--- src/rtl/vend_coin_scheduler_if.sv ---
// Bundle shared between the coin scheduler and its environment.
// Slot side: slot_coin_5/slot_coin_10 in, reject/vend_done/change_done out.
// Core side: coin_5/coin_10 out, dispense/change_5 in.
// Status: owner, owner_valid, err.
// master = scheduler, slave = environment (slots plus vending core).
interface vend_coin_scheduler_if #(
  parameter int unsigned N_SLOTS = 2
);
  localparam int unsigned OW = (N_SLOTS > 1) ? $clog2(N_SLOTS) : 1;

  logic [N_SLOTS-1:0] slot_coin_5;
  logic [N_SLOTS-1:0] slot_coin_10;
  logic               coin_5;
  logic               coin_10;
  logic               dispense;
  logic               change_5;
  logic [OW-1:0]      owner;
  logic               owner_valid;
  logic [N_SLOTS-1:0] reject;
  logic [N_SLOTS-1:0] vend_done;
  logic [N_SLOTS-1:0] change_done;
  logic               err;

  modport master (
    input  slot_coin_5, slot_coin_10, dispense, change_5,
    output coin_5, coin_10, owner, owner_valid, reject, vend_done,
           change_done, err
  );

  modport slave (
    output slot_coin_5, slot_coin_10, dispense, change_5,
    input  coin_5, coin_10, owner, owner_valid, reject, vend_done,
           change_done, err
  );
endinterface

--- src/rtl/vend_coin_scheduler.sv ---
// Shares one vending core between N_SLOTS coin slots. Each slot buffers coins
// in a small FIFO; sessions are granted round-robin and the owner's coins are
// fed to the core one per cycle until credit reaches 15, then one HOLD cycle
// lines up with the core's dispense cycle while a shadow credit checks it.
// Ports: clk, rst (sync, active-high), bus (vend_coin_scheduler_if.master).
module vend_coin_scheduler #(
  parameter int unsigned N_SLOTS    = 2,
  parameter int unsigned FIFO_DEPTH = 4
) (
  input logic                   clk,
  input logic                   rst,
  vend_coin_scheduler_if.master bus
);
  localparam int unsigned OW = (N_SLOTS > 1) ? $clog2(N_SLOTS) : 1;
  localparam int unsigned AW = (FIFO_DEPTH > 1) ? $clog2(FIFO_DEPTH) : 1;
  localparam int unsigned PW = AW + 1;
  localparam int unsigned CW = 3;

  typedef enum logic [1:0] {IDLE, SESSION, HOLD} state_t;

  state_t             state, state_nxt;
  logic [OW-1:0]      owner_q, owner_nxt, rr_ptr, rr_nxt, grant;
  logic               grant_found;
  logic [CW-1:0]      credit, credit_nxt;
  logic               err_q, err_set;
  logic [N_SLOTS-1:0] reject_q;
  logic               coin_5_c, coin_10_c;
  logic [N_SLOTS-1:0] vend_done_c, change_done_c;
  int unsigned        idx;

  logic [FIFO_DEPTH-1:0] mem    [N_SLOTS];
  logic [PW-1:0]         wr_ptr [N_SLOTS];
  logic [PW-1:0]         rd_ptr [N_SLOTS];
  logic [N_SLOTS-1:0]    empty, full, head, pop, push, push_bad;

  // FIFO status; the extra pointer bit separates full from empty
  always_comb begin
    for (int unsigned i = 0; i < N_SLOTS; i++) begin
      empty[i] = (wr_ptr[i] == rd_ptr[i]);
      full[i]  = (wr_ptr[i][AW] != rd_ptr[i][AW]) &&
                 (wr_ptr[i][AW-1:0] == rd_ptr[i][AW-1:0]);
      head[i]  = mem[i][rd_ptr[i][AW-1:0]];
    end
  end

  // Push acceptance; a full FIFO still takes a coin when it pops that cycle
  always_comb begin
    for (int unsigned i = 0; i < N_SLOTS; i++) begin
      push[i]     = (bus.slot_coin_5[i] ^ bus.slot_coin_10[i]) &&
                    (!full[i] || pop[i]);
      push_bad[i] = (bus.slot_coin_5[i] && bus.slot_coin_10[i]) ||
                    ((bus.slot_coin_5[i] ^ bus.slot_coin_10[i]) &&
                     full[i] && !pop[i]);
    end
  end

  // Next state, pops and core-facing outputs
  always_comb begin
    state_nxt     = state;
    owner_nxt     = owner_q;
    rr_nxt        = rr_ptr;
    credit_nxt    = credit;
    pop           = '0;
    coin_5_c      = 1'b0;
    coin_10_c     = 1'b0;
    vend_done_c   = '0;
    change_done_c = '0;
    grant         = '0;
    grant_found   = 1'b0;
    idx           = 0;

    // first non-empty slot at or after rr_ptr, wrapping
    for (int unsigned k = 0; k < N_SLOTS; k++) begin
      idx = 32'(rr_ptr) + k;
      if (idx >= N_SLOTS) idx = idx - N_SLOTS;
      if (!grant_found && !empty[OW'(idx)]) begin
        grant       = OW'(idx);
        grant_found = 1'b1;
      end
    end

    case (state)
      IDLE: begin
        if (grant_found) begin
          owner_nxt = grant;
          state_nxt = SESSION;
        end
      end
      SESSION: begin
        if (!empty[owner_q]) begin
          pop[owner_q] = 1'b1;
          coin_10_c    = head[owner_q];
          coin_5_c     = !head[owner_q];
          credit_nxt   = credit + (head[owner_q] ? 3'd2 : 3'd1);
          if (credit_nxt >= 3'd3) state_nxt = HOLD;
        end
      end
      HOLD: begin
        vend_done_c[owner_q]   = 1'b1;
        change_done_c[owner_q] = (credit == 3'd4);
        state_nxt              = IDLE;
        credit_nxt             = '0;
        rr_nxt                 = (owner_q == OW'(N_SLOTS - 1)) ? '0 : owner_q + OW'(1);
      end
      default: state_nxt = IDLE;
    endcase
  end

  // Core response check against the shadow credit
  always_comb begin
    if (state == HOLD) err_set = !bus.dispense || (bus.change_5 != (credit == 3'd4));
    else               err_set = bus.dispense;
  end

  // Control state, FIFO pointers and registered flags
  always_ff @(posedge clk) begin
    if (rst) begin
      state    <= IDLE;
      owner_q  <= '0;
      rr_ptr   <= '0;
      credit   <= '0;
      err_q    <= 1'b0;
      reject_q <= '0;
      for (int unsigned i = 0; i < N_SLOTS; i++) begin
        wr_ptr[i] <= '0;
        rd_ptr[i] <= '0;
      end
    end else begin
      state    <= state_nxt;
      owner_q  <= owner_nxt;
      rr_ptr   <= rr_nxt;
      credit   <= credit_nxt;
      err_q    <= err_q | err_set;
      reject_q <= push_bad;
      for (int unsigned i = 0; i < N_SLOTS; i++) begin
        if (push[i]) wr_ptr[i] <= wr_ptr[i] + PW'(1);
        if (pop[i])  rd_ptr[i] <= rd_ptr[i] + PW'(1);
      end
    end
  end

  // FIFO storage: 0 = 5, 1 = 10
  always_ff @(posedge clk) begin
    for (int unsigned i = 0; i < N_SLOTS; i++) begin
      if (push[i]) mem[i][wr_ptr[i][AW-1:0]] <= bus.slot_coin_10[i];
    end
  end

  assign bus.coin_5      = coin_5_c;
  assign bus.coin_10     = coin_10_c;
  assign bus.owner       = owner_q;
  assign bus.owner_valid = (state != IDLE);
  assign bus.reject      = reject_q;
  assign bus.vend_done   = vend_done_c;
  assign bus.change_done = change_done_c;
  assign bus.err         = err_q;
endmodule

--- src/flat_wrapper.sv ---
// flat-port wrapper written by rule: the top's interface ports become plain ports
module vend_coin_scheduler_flat 
#(
  parameter int unsigned N_SLOTS    = 2,
  parameter int unsigned FIFO_DEPTH = 4
)
  (clk, rst, bus_slot_coin_5, bus_slot_coin_10, bus_dispense, bus_change_5, bus_coin_5, bus_coin_10, bus_owner, bus_owner_valid, bus_reject, bus_vend_done, bus_change_done, bus_err);
  vend_coin_scheduler_if #(.N_SLOTS(N_SLOTS)) bus_i ();
  input logic clk;
  input logic rst;
  input wire logic [$bits(bus_i.slot_coin_5)-1:0] bus_slot_coin_5;
  input wire logic [$bits(bus_i.slot_coin_10)-1:0] bus_slot_coin_10;
  input wire logic [$bits(bus_i.dispense)-1:0] bus_dispense;
  input wire logic [$bits(bus_i.change_5)-1:0] bus_change_5;
  output wire logic [$bits(bus_i.coin_5)-1:0] bus_coin_5;
  output wire logic [$bits(bus_i.coin_10)-1:0] bus_coin_10;
  output wire logic [$bits(bus_i.owner)-1:0] bus_owner;
  output wire logic [$bits(bus_i.owner_valid)-1:0] bus_owner_valid;
  output wire logic [$bits(bus_i.reject)-1:0] bus_reject;
  output wire logic [$bits(bus_i.vend_done)-1:0] bus_vend_done;
  output wire logic [$bits(bus_i.change_done)-1:0] bus_change_done;
  output wire logic [$bits(bus_i.err)-1:0] bus_err;
  assign bus_i.slot_coin_5 = bus_slot_coin_5;
  assign bus_i.slot_coin_10 = bus_slot_coin_10;
  assign bus_i.dispense = bus_dispense;
  assign bus_i.change_5 = bus_change_5;
  assign bus_coin_5 = bus_i.coin_5;
  assign bus_coin_10 = bus_i.coin_10;
  assign bus_owner = bus_i.owner;
  assign bus_owner_valid = bus_i.owner_valid;
  assign bus_reject = bus_i.reject;
  assign bus_vend_done = bus_i.vend_done;
  assign bus_change_done = bus_i.change_done;
  assign bus_err = bus_i.err;
  vend_coin_scheduler #(.N_SLOTS(N_SLOTS), .FIFO_DEPTH(FIFO_DEPTH)) u_core (.clk(clk), .rst(rst), .bus(bus_i));
endmodule
--- config.mk ---
export PLATFORM = asap7
export DESIGN_NAME = vend_coin_scheduler_flat
export DESIGN_NICKNAME = d
export VERILOG_FILES = /design/src/rtl/vend_coin_scheduler_if.sv /design/src/rtl/vend_coin_scheduler.sv /design/src/flat_wrapper.sv
export SDC_FILE = /design/constraint.sdc
export NUM_CORES = 1
export LEC_CHECK = 0
export BUFFER_PORTS_ARGS = -buffer_cell BUFx2_ASAP7_75t_R
export CORE_MARGIN = 0.75
export CORE_UTILIZATION = 50
export CORNER = BC
export DETAILED_ROUTE_END_ITERATION = 12
export HOLD_SLACK_MARGIN = 15.0
export PLACE_DENSITY = 0.74
export SYNTH_ARGS = -nofsm -noshare
export SYNTH_HDL_FRONTEND = slang
export SYNTH_SLANG_ARGS = --single-unit
export TNS_END_PERCENT = 100
--- constraint.sdc ---
# times in ps, capacitances in fF
create_clock -name clk -period 210 [get_ports clk]
set_input_delay 63 -clock clk [delete_from_list [all_inputs] [get_ports clk]]
set_output_delay 63 -clock clk [all_outputs]
set_load 5 [all_outputs]
--- asap7_excerpts/config.mk ---
# From asap7/config.mk (excerpt)
# A value set with ?= is a default, which the design's own settings replace.
export DONT_USE_CELLS          = *x1p*_ASAP7* *xp*_ASAP7*
export DONT_USE_CELLS          += SDF* ICG*
export MIN_ROUTING_LAYER       ?= M2
export MIN_CLK_ROUTING_LAYER   ?= M4
export MAX_ROUTING_LAYER       ?= M7
--- asap7_excerpts/tech.lef ---
# From asap7/lef/asap7_tech_1x_201209.lef (excerpt)
LAYER M2
  TYPE ROUTING ;
  DIRECTION HORIZONTAL ;
  WIDTH 0.018 ;
  PITCH 0.045 0.036 ;
END M2
LAYER M3
  TYPE ROUTING ;
  DIRECTION VERTICAL ;
  PITCH 0.036 ;
  WIDTH 0.018 ;
END M3
LAYER M4
  TYPE ROUTING ;
  DIRECTION HORIZONTAL ;
  PITCH 0.048 ;
  WIDTH 0.024 ;
END M4
LAYER M5
  TYPE ROUTING ;
  DIRECTION VERTICAL ;
  PITCH 0.048 ;
  WIDTH 0.024 ;
END M5
LAYER M6
  TYPE ROUTING ;
  DIRECTION HORIZONTAL ;
  PITCH 0.064 ;
  WIDTH 0.032 ;
END M6
LAYER M7
  TYPE ROUTING ;
  DIRECTION VERTICAL ;
  PITCH 0.064 ;
  WIDTH 0.032 ;
  TYPE ROUTING ;
  DIRECTION VERTICAL ;
END M7
# From asap7/lef/asap7sc7p5t_28_R_1x_220121a.lef (excerpt)
SITE asap7sc7p5t
  CLASS CORE ;
  SIZE 0.054 BY 0.270 ;
END asap7sc7p5t
--- asap7_excerpts/setRC.tcl ---
# From asap7/setRC.tcl (excerpt)
# Resistance in kohm and capacitance in fF, per um of wire. Final timing uses extracted values instead.
set_layer_rc -layer M2 -resistance 4.62311E-02 -capacitance 1.84542E-01
set_layer_rc -layer M3 -resistance 3.63251E-02 -capacitance 1.53955E-01
set_layer_rc -layer M4 -resistance 2.03083E-02 -capacitance 1.89434E-01
set_layer_rc -layer M5 -resistance 1.93005E-02 -capacitance 1.71593E-01
set_layer_rc -layer M6 -resistance 1.18619E-02 -capacitance 1.76146E-01
set_layer_rc -layer M7 -resistance 1.25311E-02 -capacitance 1.47030E-01
set_wire_rc -signal -resistance 3.23151E-02 -capacitance 1.73323E-01
set_wire_rc -clock -resistance 5.13971E-02 -capacitance 1.44549E-01
--- asap7_excerpts/cells.lib ---
/* Excerpt of the cell library that the flow read, with its values unchanged. Cells: for some kinds
   of gate, the type with the most total area after synthesis of the first run. Some cells of the
   worst setup path after layout of the first run are included. Some of that path's arcs have their
   delay table, with only the index points near the path's slews and loads. Of an arc's conditions,
   only those that set its delay on the path are kept. Units and nominal conditions, the same in
   each file, are given once. Other cells, attributes and tables are omitted. */
/* asap7/lib/NLDM/asap7sc7p5t_AO_RVT_FF_nldm_211120.lib.gz */
library (asap7sc7p5t_AO_RVT_FF_nldm_211120) {
  delay_model : table_lookup;
  capacitive_load_unit (1,ff);
  leakage_power_unit : "1pW";
  time_unit : "1ps";
  voltage_unit : "1V";
  input_threshold_pct_fall : 50;
  input_threshold_pct_rise : 50;
  nom_temperature : 0;
  nom_voltage : 0.77;
  output_threshold_pct_fall : 50;
  output_threshold_pct_rise : 50;
  slew_lower_threshold_pct_fall : 10;
  slew_lower_threshold_pct_rise : 10;
  slew_upper_threshold_pct_fall : 90;
  slew_upper_threshold_pct_rise : 90;
  operating_conditions (PVT_0P77V_0C) {
    process : 1;
    temperature : 0;
    voltage : 0.77;
  }
  lu_table_template (delay_template_7x7_x1) {
    variable_1 : input_net_transition;
    variable_2 : total_output_net_capacitance;
  }
  cell (AO22x2_ASAP7_75t_R) {
    area : 0.1458;
    pin (Y) {
      direction : output;
      function : "(A1 * A2) + (B1 * B2)";
      timing () {
        related_pin : "A1";
        timing_sense : positive_unate;
        timing_type : combinational;
        when : "(A2 * !B1 * B2)";
        cell_rise (delay_template_7x7_x1) {
          index_1 ("5, 10, 20, 40");
          index_2 ("1.44, 2.88");
          values ( \
            "16.5928, 19.2642", \
            "17.5691, 20.2243", \
            "19.4529, 22.1206", \
            "22.4224, 25.1452" \
          );
        }
      }
    }
    pin (A1) {
      direction : input;
      capacitance : 0.572704;
      rise_capacitance : 0.572704;
      fall_capacitance : 0.572347;
    }
    pin (A2) {
      direction : input;
      capacitance : 0.622443;
      rise_capacitance : 0.615006;
      fall_capacitance : 0.622443;
    }
    pin (B1) {
      direction : input;
      capacitance : 0.609381;
      rise_capacitance : 0.609381;
      fall_capacitance : 0.601837;
    }
    pin (B2) {
      direction : input;
      capacitance : 0.648766;
      rise_capacitance : 0.648766;
      fall_capacitance : 0.64873;
    }
  }
}
/* asap7/lib/NLDM/asap7sc7p5t_INVBUF_RVT_FF_nldm_220122.lib.gz */
library (asap7sc7p5t_INVBUF_RVT_FF_nldm_211120) {
  lu_table_template (delay_template_7x7_x1) {
    variable_1 : input_net_transition;
    variable_2 : total_output_net_capacitance;
  }
  cell (BUFx6f_ASAP7_75t_R) {
    area : 0.1458;
    pin (Y) {
      direction : output;
      function : "A";
      timing () {
        related_pin : "A";
        timing_sense : positive_unate;
        timing_type : combinational;
        cell_rise (delay_template_7x7_x1) {
          index_1 ("5, 10, 20, 40");
          index_2 ("2.88, 5.76, 11.52");
          values ( \
            "11.1796, 12.8783, 15.8158", \
            "12.7552, 14.4453, 17.3573", \
            "15.2904, 17.0001, 19.9247", \
            "18.7636, 20.5212, 23.5191" \
          );
        }
      }
    }
    pin (A) {
      direction : input;
      capacitance : 1.33316;
      rise_capacitance : 1.33316;
      fall_capacitance : 1.32962;
    }
  }
}
/* asap7/lib/NLDM/asap7sc7p5t_OA_RVT_FF_nldm_211120.lib.gz */
library (asap7sc7p5t_OA_RVT_FF_nldm_211120) {
  cell (OA21x2_ASAP7_75t_R) {
    area : 0.10206;
    leakage_power () {
      value : 118.393;
    }
    pin (Y) {
      direction : output;
      function : "(A1 * B) + (A2 * B)";
    }
    pin (A1) {
      direction : input;
      capacitance : 0.618357;
      rise_capacitance : 0.61012;
      fall_capacitance : 0.618357;
    }
    pin (A2) {
      direction : input;
      capacitance : 0.64849;
      rise_capacitance : 0.64849;
      fall_capacitance : 0.648421;
    }
    pin (B) {
      direction : input;
      capacitance : 0.636321;
      rise_capacitance : 0.636321;
      fall_capacitance : 0.629252;
    }
  }
}
/* asap7/lib/NLDM/asap7sc7p5t_SIMPLE_RVT_FF_nldm_211120.lib.gz */
library (asap7sc7p5t_SIMPLE_RVT_FF_nldm_250407) {
  lu_table_template (delay_template_7x7) {
    variable_1 : input_net_transition;
    variable_2 : total_output_net_capacitance;
  }
  cell (AND2x2_ASAP7_75t_R) {
    area : 0.08748;
    cell_leakage_power : 91.3895;
    leakage_power () {
      value : 91.3895;
    }
    pin (Y) {
      direction : output;
      function : "(A * B)";
    }
    pin (A) {
      direction : input;
      capacitance : 0.565527;
      rise_capacitance : 0.565527;
      fall_capacitance : 0.554236;
    }
    pin (B) {
      direction : input;
      capacitance : 0.577011;
      rise_capacitance : 0.576139;
      fall_capacitance : 0.577011;
    }
  }
  cell (AND3x4_ASAP7_75t_R) {
    area : 0.20412;
    pin (Y) {
      direction : output;
      function : "(A * B * C)";
      timing () {
        related_pin : "A";
        timing_sense : positive_unate;
        timing_type : combinational;
        cell_rise (delay_template_7x7) {
          index_1 ("5, 10, 20");
          index_2 ("2.88, 5.76");
          values ( \
            "18.9065, 21.8589", \
            "20.2761, 23.2272", \
            "23.0439, 25.983" \
          );
        }
      }
    }
    pin (A) {
      direction : input;
      capacitance : 1.08526;
      rise_capacitance : 1.08323;
      fall_capacitance : 1.08526;
    }
    pin (B) {
      direction : input;
      capacitance : 1.04071;
      rise_capacitance : 1.04071;
      fall_capacitance : 1.00843;
    }
    pin (C) {
      direction : input;
      capacitance : 1.07619;
      rise_capacitance : 1.07619;
      fall_capacitance : 1.0428;
    }
  }
  cell (NAND2x1_ASAP7_75t_R) {
    area : 0.08748;
    cell_leakage_power : 73.0228;
    leakage_power () {
      value : 73.0228;
    }
    pin (Y) {
      direction : output;
      function : "(!A) + (!B)";
    }
    pin (A) {
      direction : input;
      capacitance : 1.07898;
      rise_capacitance : 1.07898;
      fall_capacitance : 1.04531;
    }
    pin (B) {
      direction : input;
      capacitance : 1.08055;
      rise_capacitance : 1.07894;
      fall_capacitance : 1.08055;
    }
  }
  cell (NAND3x2_ASAP7_75t_R) {
    area : 0.2916;
    pin (Y) {
      direction : output;
      function : "(!A) + (!B) + (!C)";
      timing () {
        related_pin : "B";
        timing_sense : negative_unate;
        timing_type : combinational;
        cell_rise (delay_template_7x7) {
          index_1 ("10, 20, 40");
          index_2 ("1.44, 2.88, 5.76");
          values ( \
            "11.0239, 13.1191, 17.1879", \
            "14.1097, 16.4455, 20.5428", \
            "18.7336, 21.7182, 26.8286" \
          );
        }
      }
    }
    pin (A) {
      direction : input;
      capacitance : 2.8911;
      rise_capacitance : 2.88096;
      fall_capacitance : 2.8911;
    }
    pin (B) {
      direction : input;
      capacitance : 2.82094;
      rise_capacitance : 2.82094;
      fall_capacitance : 2.73117;
    }
    pin (C) {
      direction : input;
      capacitance : 2.6173;
      rise_capacitance : 2.6173;
      fall_capacitance : 2.52003;
    }
  }
  cell (XOR2x2_ASAP7_75t_R) {
    area : 0.16038;
    cell_leakage_power : 157.72;
    leakage_power () {
      value : 157.72;
    }
    pin (Y) {
      direction : output;
      function : "(A * !B) + (!A * B)";
    }
    pin (A) {
      direction : input;
      capacitance : 0.995826;
      rise_capacitance : 0.918719;
      fall_capacitance : 0.995826;
    }
    pin (B) {
      direction : input;
      capacitance : 1.08174;
      rise_capacitance : 1.08174;
      fall_capacitance : 1.0752;
    }
  }
}
/* asap7/lib/NLDM/asap7sc7p5t_SEQ_RVT_FF_nldm_220123.lib */
library (asap7sc7p5t_SEQ_RVT_FF_nldm_220123) {
  lu_table_template (delay_template_7x7) {
    variable_1 : input_net_transition;
    variable_2 : total_output_net_capacitance;
  }
  cell (DFFHQNx1_ASAP7_75t_R) {
    area : 0.2916;
    leakage_power () {
      value : 150.698;
    }
    pin (QN) {
      direction : output;
      function : "IQN";
      timing () {
        related_pin : "CLK";
        timing_sense : non_unate;
        timing_type : rising_edge;
        cell_rise (delay_template_7x7) {
          index_1 ("20, 40, 80");
          index_2 ("2.88, 5.76");
          values ( \
            "46.6707, 55.7888", \
            "50.3807, 59.4977", \
            "55.2055, 64.3239" \
          );
        }
      }
    }
    pin (CLK) {
      direction : input;
      capacitance : 0.52201;
      rise_capacitance : 0.517449;
      fall_capacitance : 0.52201;
    }
    pin (D) {
      direction : input;
      capacitance : 0.62135;
      rise_capacitance : 0.62135;
      fall_capacitance : 0.619256;
    }
    ff (IQN,IQNN) {
      clocked_on : "CLK";
      next_state : "!D";
    }
  }
}
# [Word level (Yosys, flattened, before mapping)]
# Memories as Yosys holds them, arrays and structs flattened.
# Index checks and enable logic that the tools add are counted.
[classes] n_eq_ne=13 n_bitwise=8 magnitude_cmp=13 reduce_logical=32 n_mux=61 add_sub_neg=9
[ops] op="two-way mux 1 bit" count=39
[ops] op="two-way mux 2 bit" count=8
[ops] op="two-way mux 3 bit" count=5
[ops] op="logical AND 1 bit" count=14
[ops] op="adder 3 x 1 -> 3 bit (second input constant)" count=4
[ops] op="< comparator 2 x 3 -> 1 bit (second input constant)" count=4
[ops] op="two-way mux 4 bit" count=2
[ops] op="logical NOT 1 bit" count=7
[ops] op="equality test 3 bit" count=2
[ops] op="< comparator 1 x 2 -> 1 bit (second input constant)" count=3
[ops] op="one-hot mux 3 bit (2 select lines)" count=1
[ops] op="logical OR 1 bit" count=5
[ops] op="OR 1 bit" count=5
[ops] op="binary-select mux 1 bit (select 2 bit)" count=2
[ops] op="demux 1 bit (select 2 bit)" count=2
[ops] op="equality test 2 bit" count=2
[ops] op="greater-or-equal comparator 2 x 1 -> 1 bit (second input constant)" count=2
[ops] op="!= test 2 x 1 -> 1 bit (second input constant)" count=2
[ops] op="one-hot mux 2 bit (2 select lines)" count=1
[ops] op="AND reduction 2 bit" count=2
[ops] op="nonzero test 2 bit" count=2
[ops] op="adder 3 bit" count=1
[ops] op="equality test 3 bit (second input constant)" count=1
[ops] op="greater-or-equal comparator 3 x 2 -> 1 bit (second input constant)" count=1
[ops] op="other kinds (15)" count=19
[totals] mem_count=3 wordCells=145 mem_bits_rw=20 input_bits=8 reg_bits=10 output_inout_bits=11
[mem_list] name="u_core.mem" words=2 word_bits=4 read_ports=2 rd_ports_with_merged_regs=0 write_ports=2 line_no="vend_coin_scheduler.sv:31" source="logic [FIFO_DEPTH-1:0] mem [N_SLOTS];"
[mem_list] name="u_core.rd_ptr" words=2 word_bits=3 read_ports=2 rd_ports_with_merged_regs=0 write_ports=2 line_no="vend_coin_scheduler.sv:33" source="logic [PW-1:0] rd_ptr [N_SLOTS];"
[mem_list] name="u_core.wr_ptr" words=2 word_bits=3 read_ports=2 rd_ports_with_merged_regs=0 write_ports=2 line_no="vend_coin_scheduler.sv:32" source="logic [PW-1:0] wr_ptr [N_SLOTS];"

# [Logic depth before layout (Yosys ltp)]
# Gate-level depths: netlist of the first run.
[depth] ltp_word=12 mapped_depth=7 depth_no_buf=6

# [Worst setup path after synthesis of the first run]
# OpenSTA, ideal clock, no wires.
[synth_path] kind="reg-to-output" from="memory u_core.wr_ptr[0][1] (netlist name)" to="output port bus_coin_10" setup_slack_ps=-8.2 n_path_buf=0 required_ps=147.0 stages_incl_launch_ff=5 arrival_ps=155.2 cell_sequence="DFFHQNx1 XOR2x2 OR3x2 AO22x2 AND2x2"
[synth_lines] element="from (decl)" line_no="vend_coin_scheduler.sv:32"
[synth_lines] element="to (decl)" line_no="flat_wrapper.sv:16" source="output wire logic [$bits(bus_i.coin_10)-1:0] bus_coin_10;"

# [Cells and area after synthesis of the first run, for the excerpt's cell types]
[synth_cells_by_type] lib_cell="DFFHQNx1" count=30 total_area_um2=8.748
[synth_cells_by_type] lib_cell="AND2x2" count=21 total_area_um2=1.837
[synth_cells_by_type] lib_cell="NAND2x1" count=17 total_area_um2=1.487
[synth_cells_by_type] lib_cell="XOR2x2" count=8 total_area_um2=1.283
[synth_cells_by_type] lib_cell="OA21x2" count=10 total_area_um2=1.021
[synth_cells_by_type] lib_cell="NAND3x2" count=1 total_area_um2=0.292
[synth_cells_by_type] lib_cell="AND3x4" count=1 total_area_um2=0.204
[synth_cells_by_type] lib_cell="AO22x2" count=1 total_area_um2=0.146
[synth_cells_by_type] lib_cell="other types (27)" count=106 total_area_um2=10.468
[synth_cells_by_type] lib_cell="total" count=195 total_area_um2=25.486

# [Slew, load and delay along the final worst setup path of the first run]
# With extracted wires. A load is pins plus wire; the timer also models wire resistance, so a delay can differ from the table's value at that load.
[layout_launch] kind="reg-to-output" launch_clk_at_ps=35.6
[layout_path_arcs] lib_cell="DFFHQNx1" arc="CLK -> QN" edge_in_out="rise -> rise" input_wire_delay_ps=0.0 input_slew_ps=20.3 load_cap_fF=4.01 arc_delay_ps=50.2 t_out_ps=85.8
[layout_path_arcs] lib_cell="XNOR2x2" arc="B -> Y" edge_in_out="rise -> fall" input_wire_delay_ps=0.2 input_slew_ps=33.1 load_cap_fF=3.51 arc_delay_ps=32.7 t_out_ps=118.7
[layout_path_arcs] lib_cell="NAND3x2" arc="B -> Y" edge_in_out="fall -> rise" input_wire_delay_ps=0.4 input_slew_ps=14.5 load_cap_fF=1.57 arc_delay_ps=12.6 t_out_ps=131.7
[layout_path_arcs] lib_cell="AO22x2" arc="A1 -> Y" edge_in_out="rise -> rise" input_wire_delay_ps=0.2 input_slew_ps=17.5 load_cap_fF=2.68 arc_delay_ps=21.2 t_out_ps=153.1
[layout_path_arcs] lib_cell="AND3x4" arc="A -> Y" edge_in_out="rise -> rise" input_wire_delay_ps=0.3 input_slew_ps=12.9 load_cap_fF=2.70 arc_delay_ps=20.8 t_out_ps=174.2
[layout_path_arcs] lib_cell="BUFx6f" arc="A -> Y" edge_in_out="rise -> rise" input_wire_delay_ps=0.2 input_slew_ps=10.0 load_cap_fF=5.08 arc_delay_ps=13.9 t_out_ps=188.2
[layout_path_end] arrival_ps=188.6 required_ps=147.0 setup_slack_ps=-41.6

==> results of run 1 <==
==> logic make-up (layout without fill, tap and decap cells) <==
logic type | count (synthesis) | count (layout) | share of synthesized area [%]
DFF | 30 | 30 | 34.32
buffers and inverters | 23 | 82 | 4.920
and+or+nand+nor | 80 | 80 | 29.35
xor gates and xnor gates | 17 | 17 | 10.81
adders and majority gates | 2 | 2 | 1.030
AOI/OAI and AO/OA | 43 | 43 | 19.57
==> through the flow <==
| stage | instances | hold WS, ps | utilization (%) | setup TNS (ps) | worst slack, ps |
|---|---|---|---|---|---|
| final | 306 | 37.14 | 65.59 | -114.3 | -41.64 |
| after global routing | 306 | 38.67 | 65.59 | -144.5 | -48.32 |
| after CTS | 302 | 37.35 | 64.39 | -123.2 | -43.90 |
| after detailed placement | 290 | 37.09 | 61.04 | -19.67 | -11.11 |
| after global placement | 290 | 36.32 | 61.04 | -14.59 | -7.799 |
| after floorplan | 195 | 35.34 | - | -16.29 | -8.212 |
==> cells in the mapped netlist (2+ instances only) <==
cell | n | area, sq um
DFFHQNx1 | 30 | 8.748
BUFx3 | 3 | 0.2624
NOR2x1 | 6 | 0.5249
BUFx2 | 3 | 0.2187
OA211x2 | 4 | 0.4666
AOI21x1 | 6 | 0.6998
NAND2x1 | 17 | 1.487
OR2x2 | 10 | 0.8748
AND3x1 | 12 | 1.050
MAJx2 | 2 | 0.2624
OR3x1 | 6 | 0.5249
OAI21x1 | 4 | 0.4666
XOR2x2 | 8 | 1.283
AND2x2 | 21 | 1.837
OA21x2 | 10 | 1.021
AO21x1 | 11 | 0.9623
OA22x2 | 2 | 0.2916
INVx1 | 15 | 0.6561
OR3x2 | 2 | 0.2041
XNOR2x2 | 7 | 1.123
INVx2 | 2 | 0.1166
==> where the power goes <==
group	switching, mW	internal [mW]	leakage [nW]
sequential	0.0307	0.281	4.85
combinational	0.162	0.205	19.2
clock	0.0706	0.0436	0.304
==> final timing paths <==
kind                             from         endpoint  cells past startpoint
setup / recovery  u_core.rd_ptr[0][3]       bus_coin_5                      5
hold / removal         u_core.bus.err   u_core.bus.err                      1
setup reg to reg  u_core.rd_ptr[0][1]  u_core.state[1]                      8
hold reg to reg        u_core.bus.err   u_core.bus.err                      1
==> worst register-to-register path: stages, from the launching register on <==
cell	delay [ps]
DFFHQNx1	47
BUFx3	20
INVx2	7
AO21x1	14
OA22x2	20
BUFx3	15
AND3x1	28
OA221x2	21
AND4x1	22
==> area by class of cell <==
class                      instances  area, sq um
fill                             255        17.22
multi-input combinational        142        15.72
sequential                        30        8.777
timing repair buffer              59        5.511
tap                               52        1.516
inverter                          17       0.8165
clock buffer                       6       0.4811
==> per-layer routing <==
metal	part of all wire [%]	global-route usage [%]	vias up
M7	0	0	-
M2	41	15.33	948
M3	50	14.77	61
M6	0	0	0
M5	2.3	2.405	0
M1	-	-	762
M4	6.5	2.888	14
==> state kept, by name (all words and copies together), names as in the netlist <==
signal and cells:
u_core.wr_ptr 6, u_core.rr_ptr 1, u_core.rd_ptr 6, u_core.bus.owner 1, u_core.bus.reject 2, u_core.state 2, u_core.bus.err 1, u_core.credit 3
u_core.mem 8
==> what timing repair did <==
action	in CTS	in global routing
setup buffers	6	5
pin swaps	7	1
hold endpoints to repair	0	0
setup endpoints to repair	6	7
resized for setup	23	11
==> impl_metrics.csv, run 1 <==
group,metric,value,unit
clock_network,clk_latency,36,ps
sta,worstMarginPinSlew,33.08,ps
sta,timing.fmax,3.974,GHz
drt,drt-initial-drc-count,19,
status,violations,"negative setup slack",
clock_network,cts_sinks,30,
drt,firstDrtPassIters,3,
die,start_util,50.93,%
sta,rsz0062_at_grt,"yes",
critical_path,cp.required,147,ps
logic_synthesis,avgSynthCellArea,0.1307,sq um
clock_network,htreeDepth,2,
drt,m4_length,28,um
sta,max_slew_margin,89.66,%
power,vdd_drop_max,4256,uV
critical_path,critPathKind,"reg -> out",
critical_path,rrSetupSlack,8,ps
job,cap_violations,0,
clock_network,cts_root_buf,"BUFx2",
placement,io_buffers,18,
logic_synthesis,netlist-cell-type-count,35,
sta,period_needed,251.6,ps
global_routing,grt_max_degree,15,
critical_path,start_kind,"flip-flop",
layout,layout_common_cells,"40 x BUFx3, 28 x DFFHQNx1, 20 x AND2x2",
drt,num_vias,1785,
placement,place_hpwl,324.4,um
die,die_area,74.63,sq um
clock_network,clk_pin_slew,20,ps
drt,drc_errors,0,
sta,fin_skew,2.474,ps
global_routing,grt_pass1_wl,698,um
drt,m3_length,215,um
placement,place_area,30.55,sq um
layout,fin_nets,263,
drt,wire_per_inst,1.402,um
critical_path,endpoint_kind,"output pin",
global_routing,first_global_vias,1708,
layout,drive_above_1_share,58.27,%
layout,layout.cells.most_common,"BUFx3",
placement,place_congestion,0.5338,
layout,stdcell_area,32.82,sq um
logic_synthesis,ys_seq_area_share,34.32,%
critical_path,critical_path.top_delay_family,"flip-flops",
power,p_leak,24.33,nW
critical_path,arrival,189,ps
critical_path,cp_max_fo,5,
die,num_rows,26,
drt,routed_via_density,5.833,
drt,routed_wirelength,429,um
drt,wl_m2,176,um
clock_network,cts_tree,"built",
layout,area_growth_syn_to_layout,28.78,%
die,pin_count,19,
clock_network,cts-buffers-inserted,5,
clock_network,cts.path.max_buffers,2,
die,core,50.04,sq um
critical_path,crit_chain,"XNOR2x2, NAND3x2, AO22x2, AND3x4, BUFx6f",
power,power,0.7933,mW
sta,setup_viol,5,
critical_path,slowest_stage,"DFFHQNx1",
sta,timing_hold_violations_final,0,
global_routing,overflow,0,
status,status,"complete, but fails checks",
worst_hold_path,hold_class,"reg -> reg",
layout,diodes,0,
die,dieWidth,8.639,um
logic_synthesis,ys_seq_elements,30,
logic_synthesis,netlist_instances,195,
logic_synthesis,async_reset_ff_share,0,%
logic_synthesis,ys.flop_type,"DFFHQNx1",
logic_synthesis,synth-warning-count,1,
global_routing,grtUsageTotal,7.300,%
logic_synthesis,synth_nets,203,
critical_path,cpPeakStageDelay,50,ps
die,die_h,8.639,um
logic_synthesis,syn_area,25.49,sq um
sta,timing.final.ws_setup,-41.64,ps
critical_path,crit_buf_inv,1,
drt,antenna_left,0,
sta,slew_viol_final,0,
clock_network,cts_hold_buffers,0,
sta,min_period_over_period,119.8,%
power,powerDensity,24170,nW/um^2
(Power assumes the default switching activity.)
==> inputs of run 2 (changes only) <==
Settings changed: GPL_TIMING_DRIVEN from default to 0, PLACE_DENSITY 0.74 to default, PLACE_DENSITY_LB_ADDON from default to 0.12.
Clock period 210 ps to 270 ps, I/O delays scaled along.
==> impl_metrics.csv, run 2 (synthesized netlist as in run 1, its figures left out) <==
group,metric,value,unit
layout,area_growth_syn_to_layout,20.94,%
power,vdd_drop_max,3289,uV
placement,place_hpwl,322.1,um
sta,timing_hold_violations_final,0,
global_routing,grt_pass1_wl,727,um
worst_hold_path,hp-start,"u_core.bus.err",
sta,slew_viol_final,0,
status,violations,"negative setup slack",
placement,io_buffers,17,
layout,diodes,0,
global_routing,first_global_vias,1702,
critical_path,start_kind,"flip-flop",
die,num_rows,26,
worst_hold_path,hold_class,"reg -> reg",
drt,drt-initial-drc-count,22,
job,cap_violations,0,
sta,rsz0062_at_grt,"yes",
sta,hold_ws,38.17,ps
sta,max_slew_margin,87.20,%
drt,routed_via_density,6.233,
layout,n_fill_cell,283,
global_routing,grtUsageTotal,7.535,%
placement,place_congestion,0.5193,
critical_path,cp_max_fo,4,
sta,timing.fmax,3.679,GHz
drt,firstDrtPassIters,4,
critical_path,critPathKind,"reg -> out",
die,pin_count,19,
critical_path,endpoint_kind,"output pin",
drt,drc_errors,0,
layout,layout_common_cells,"25 x BUFx2, 25 x DFFHQNx1, 21 x AND2x2",
clock_network,cts_tree,"built",
power,p_leak,21.51,nW
drt,antenna_left,0,
clock_network,cts_root_buf,"BUFx2",
sta,setup_viol,1,
global_routing,overflow,0,
status,status,"complete, but fails checks",
sta,period_needed,271.8,ps
die,dieWidth,8.639,um
clock_network,cts.path.max_buffers,2,
drt,num_vias,1795,
critical_path,rr_startpoint,"u_core.rd_ptr[0][3]",
sta,min_period_over_period,100.7,%
die,core,50.04,sq um
clock_network,cts-buffers-inserted,5,
clock_network,htreeDepth,2,
die,start_util,50.93,%
clock_network,cts_sinks,30,
sta,worstMarginPinSlew,40.96,ps
sta,timing.final.ws_setup,-1.785,ps
power,powerDensity,19700,nW/um^2
critical_path,cp.required,189,ps
clock_network,clk_latency,36,ps
drt,routed_wirelength,432,um
critical_path,critPathLaunch,"u_core.rd_ptr[0][1]",
layout,drive_above_1_share,55.08,%
die,die_area,74.63,sq um
critical_path,arrival,191,ps
drt,wire_per_inst,1.500,um
die,die_h,8.639,um
layout,final_util,61.60,%
layout,largest_reg_flops,8,
power,power,0.6073,mW
global_routing,grt_max_degree,11,
layout,fin_nets,244,
sta,fin_skew,2.903,ps
clock_network,clk_pin_slew,21,ps
-- run 2: cell types whose count changed in the layout (fill, tap and decap cells not counted), moves of 2 or more --
cell and change:
INVx1 +2, BUFx6f -4, BUFx4f -2, BUFx2 +10
DFFHQNx1 -3, DFFHQNx2 +3, INVx2 -3, BUFx3 -22
-- run 2: metal layers --
metal	GRT usage, %	vias up	wire [um]
M1	-	725	-
M2	15.77	993	174
M3	15.87	63	224
M4	2.507	14	24
M5	2.234	0	9
M6	0	0	0
M7	0	-	0
-- run 2: cell type report --
type | instances | area (sq um) | area share [%]
well taps | 52 | 1.516 | 4.920
repair buffers | 34 | 2.872 | 9.319
inverters | 17 | 0.8019 | 2.602
clock buffers | 7 | 0.5103 | 1.656
multi-input cells | 142 | 15.70 | 50.95
plain buffers | 6 | 0.5978 | 1.939
flip-flops and latches | 30 | 8.821 | 28.62
-- run 2: timing repair --
| action | CTS | global route |
|---|---|---|
| gates resized for setup | 14 | 3 |
| hold buffers | 0 | 0 |
| pin swaps | 10 | 2 |
| setup buffers | 13 | 4 |
| gates cloned | 0 | 0 |
| endpoints found under the setup margin | 2 | 3 |
-- run 2: final timing paths --
path                            cells past startpoint  slack [ps]                  end
worst max-delay path                                7          -2          bus_coin_10
worst min-delay path                                1          38       u_core.bus.err
worst max register to register                      6          59  u_core.wr_ptr[0][5]
worst min register to register                      1          38       u_core.bus.err
-- run 2: per-stage QoR --
stage / worst slack (ps) / std cells / TNS, ps / cell area [sq um]
2_1_floorplan: 33.79 / 195 / 0 / 25.49
3_3_place_gp: 9.133 / 264 / 0 / 28.24
3_5_place_dp: 8.177 / 264 / 0 / 28.24
4_1_cts: -4.180 / 284 / -5.755 / 30.41
5_1_grt: -8.850 / 288 / -14.60 / 30.82
6_report: -1.785 / 288 / -1.785 / 30.82
-- run 2: critical path, cell delays in order (launching register included) --
cell      delay (ps)
DFFHQNx1          42
BUFx3             18
AND2x2            14
AO21x1            15
OA22x2            22
NAND2x1           13
AND2x2            16
BUFx6f            13
-- run 2: where the power goes --
group / total (mW) / internal, mW / switching, mW
clock: 0.0901 / 0.0344 / 0.0557
sequential: 0.242 / 0.219 / 0.0230
combinational: 0.275 / 0.150 / 0.125
total: 0.607 / 0.403 / 0.204
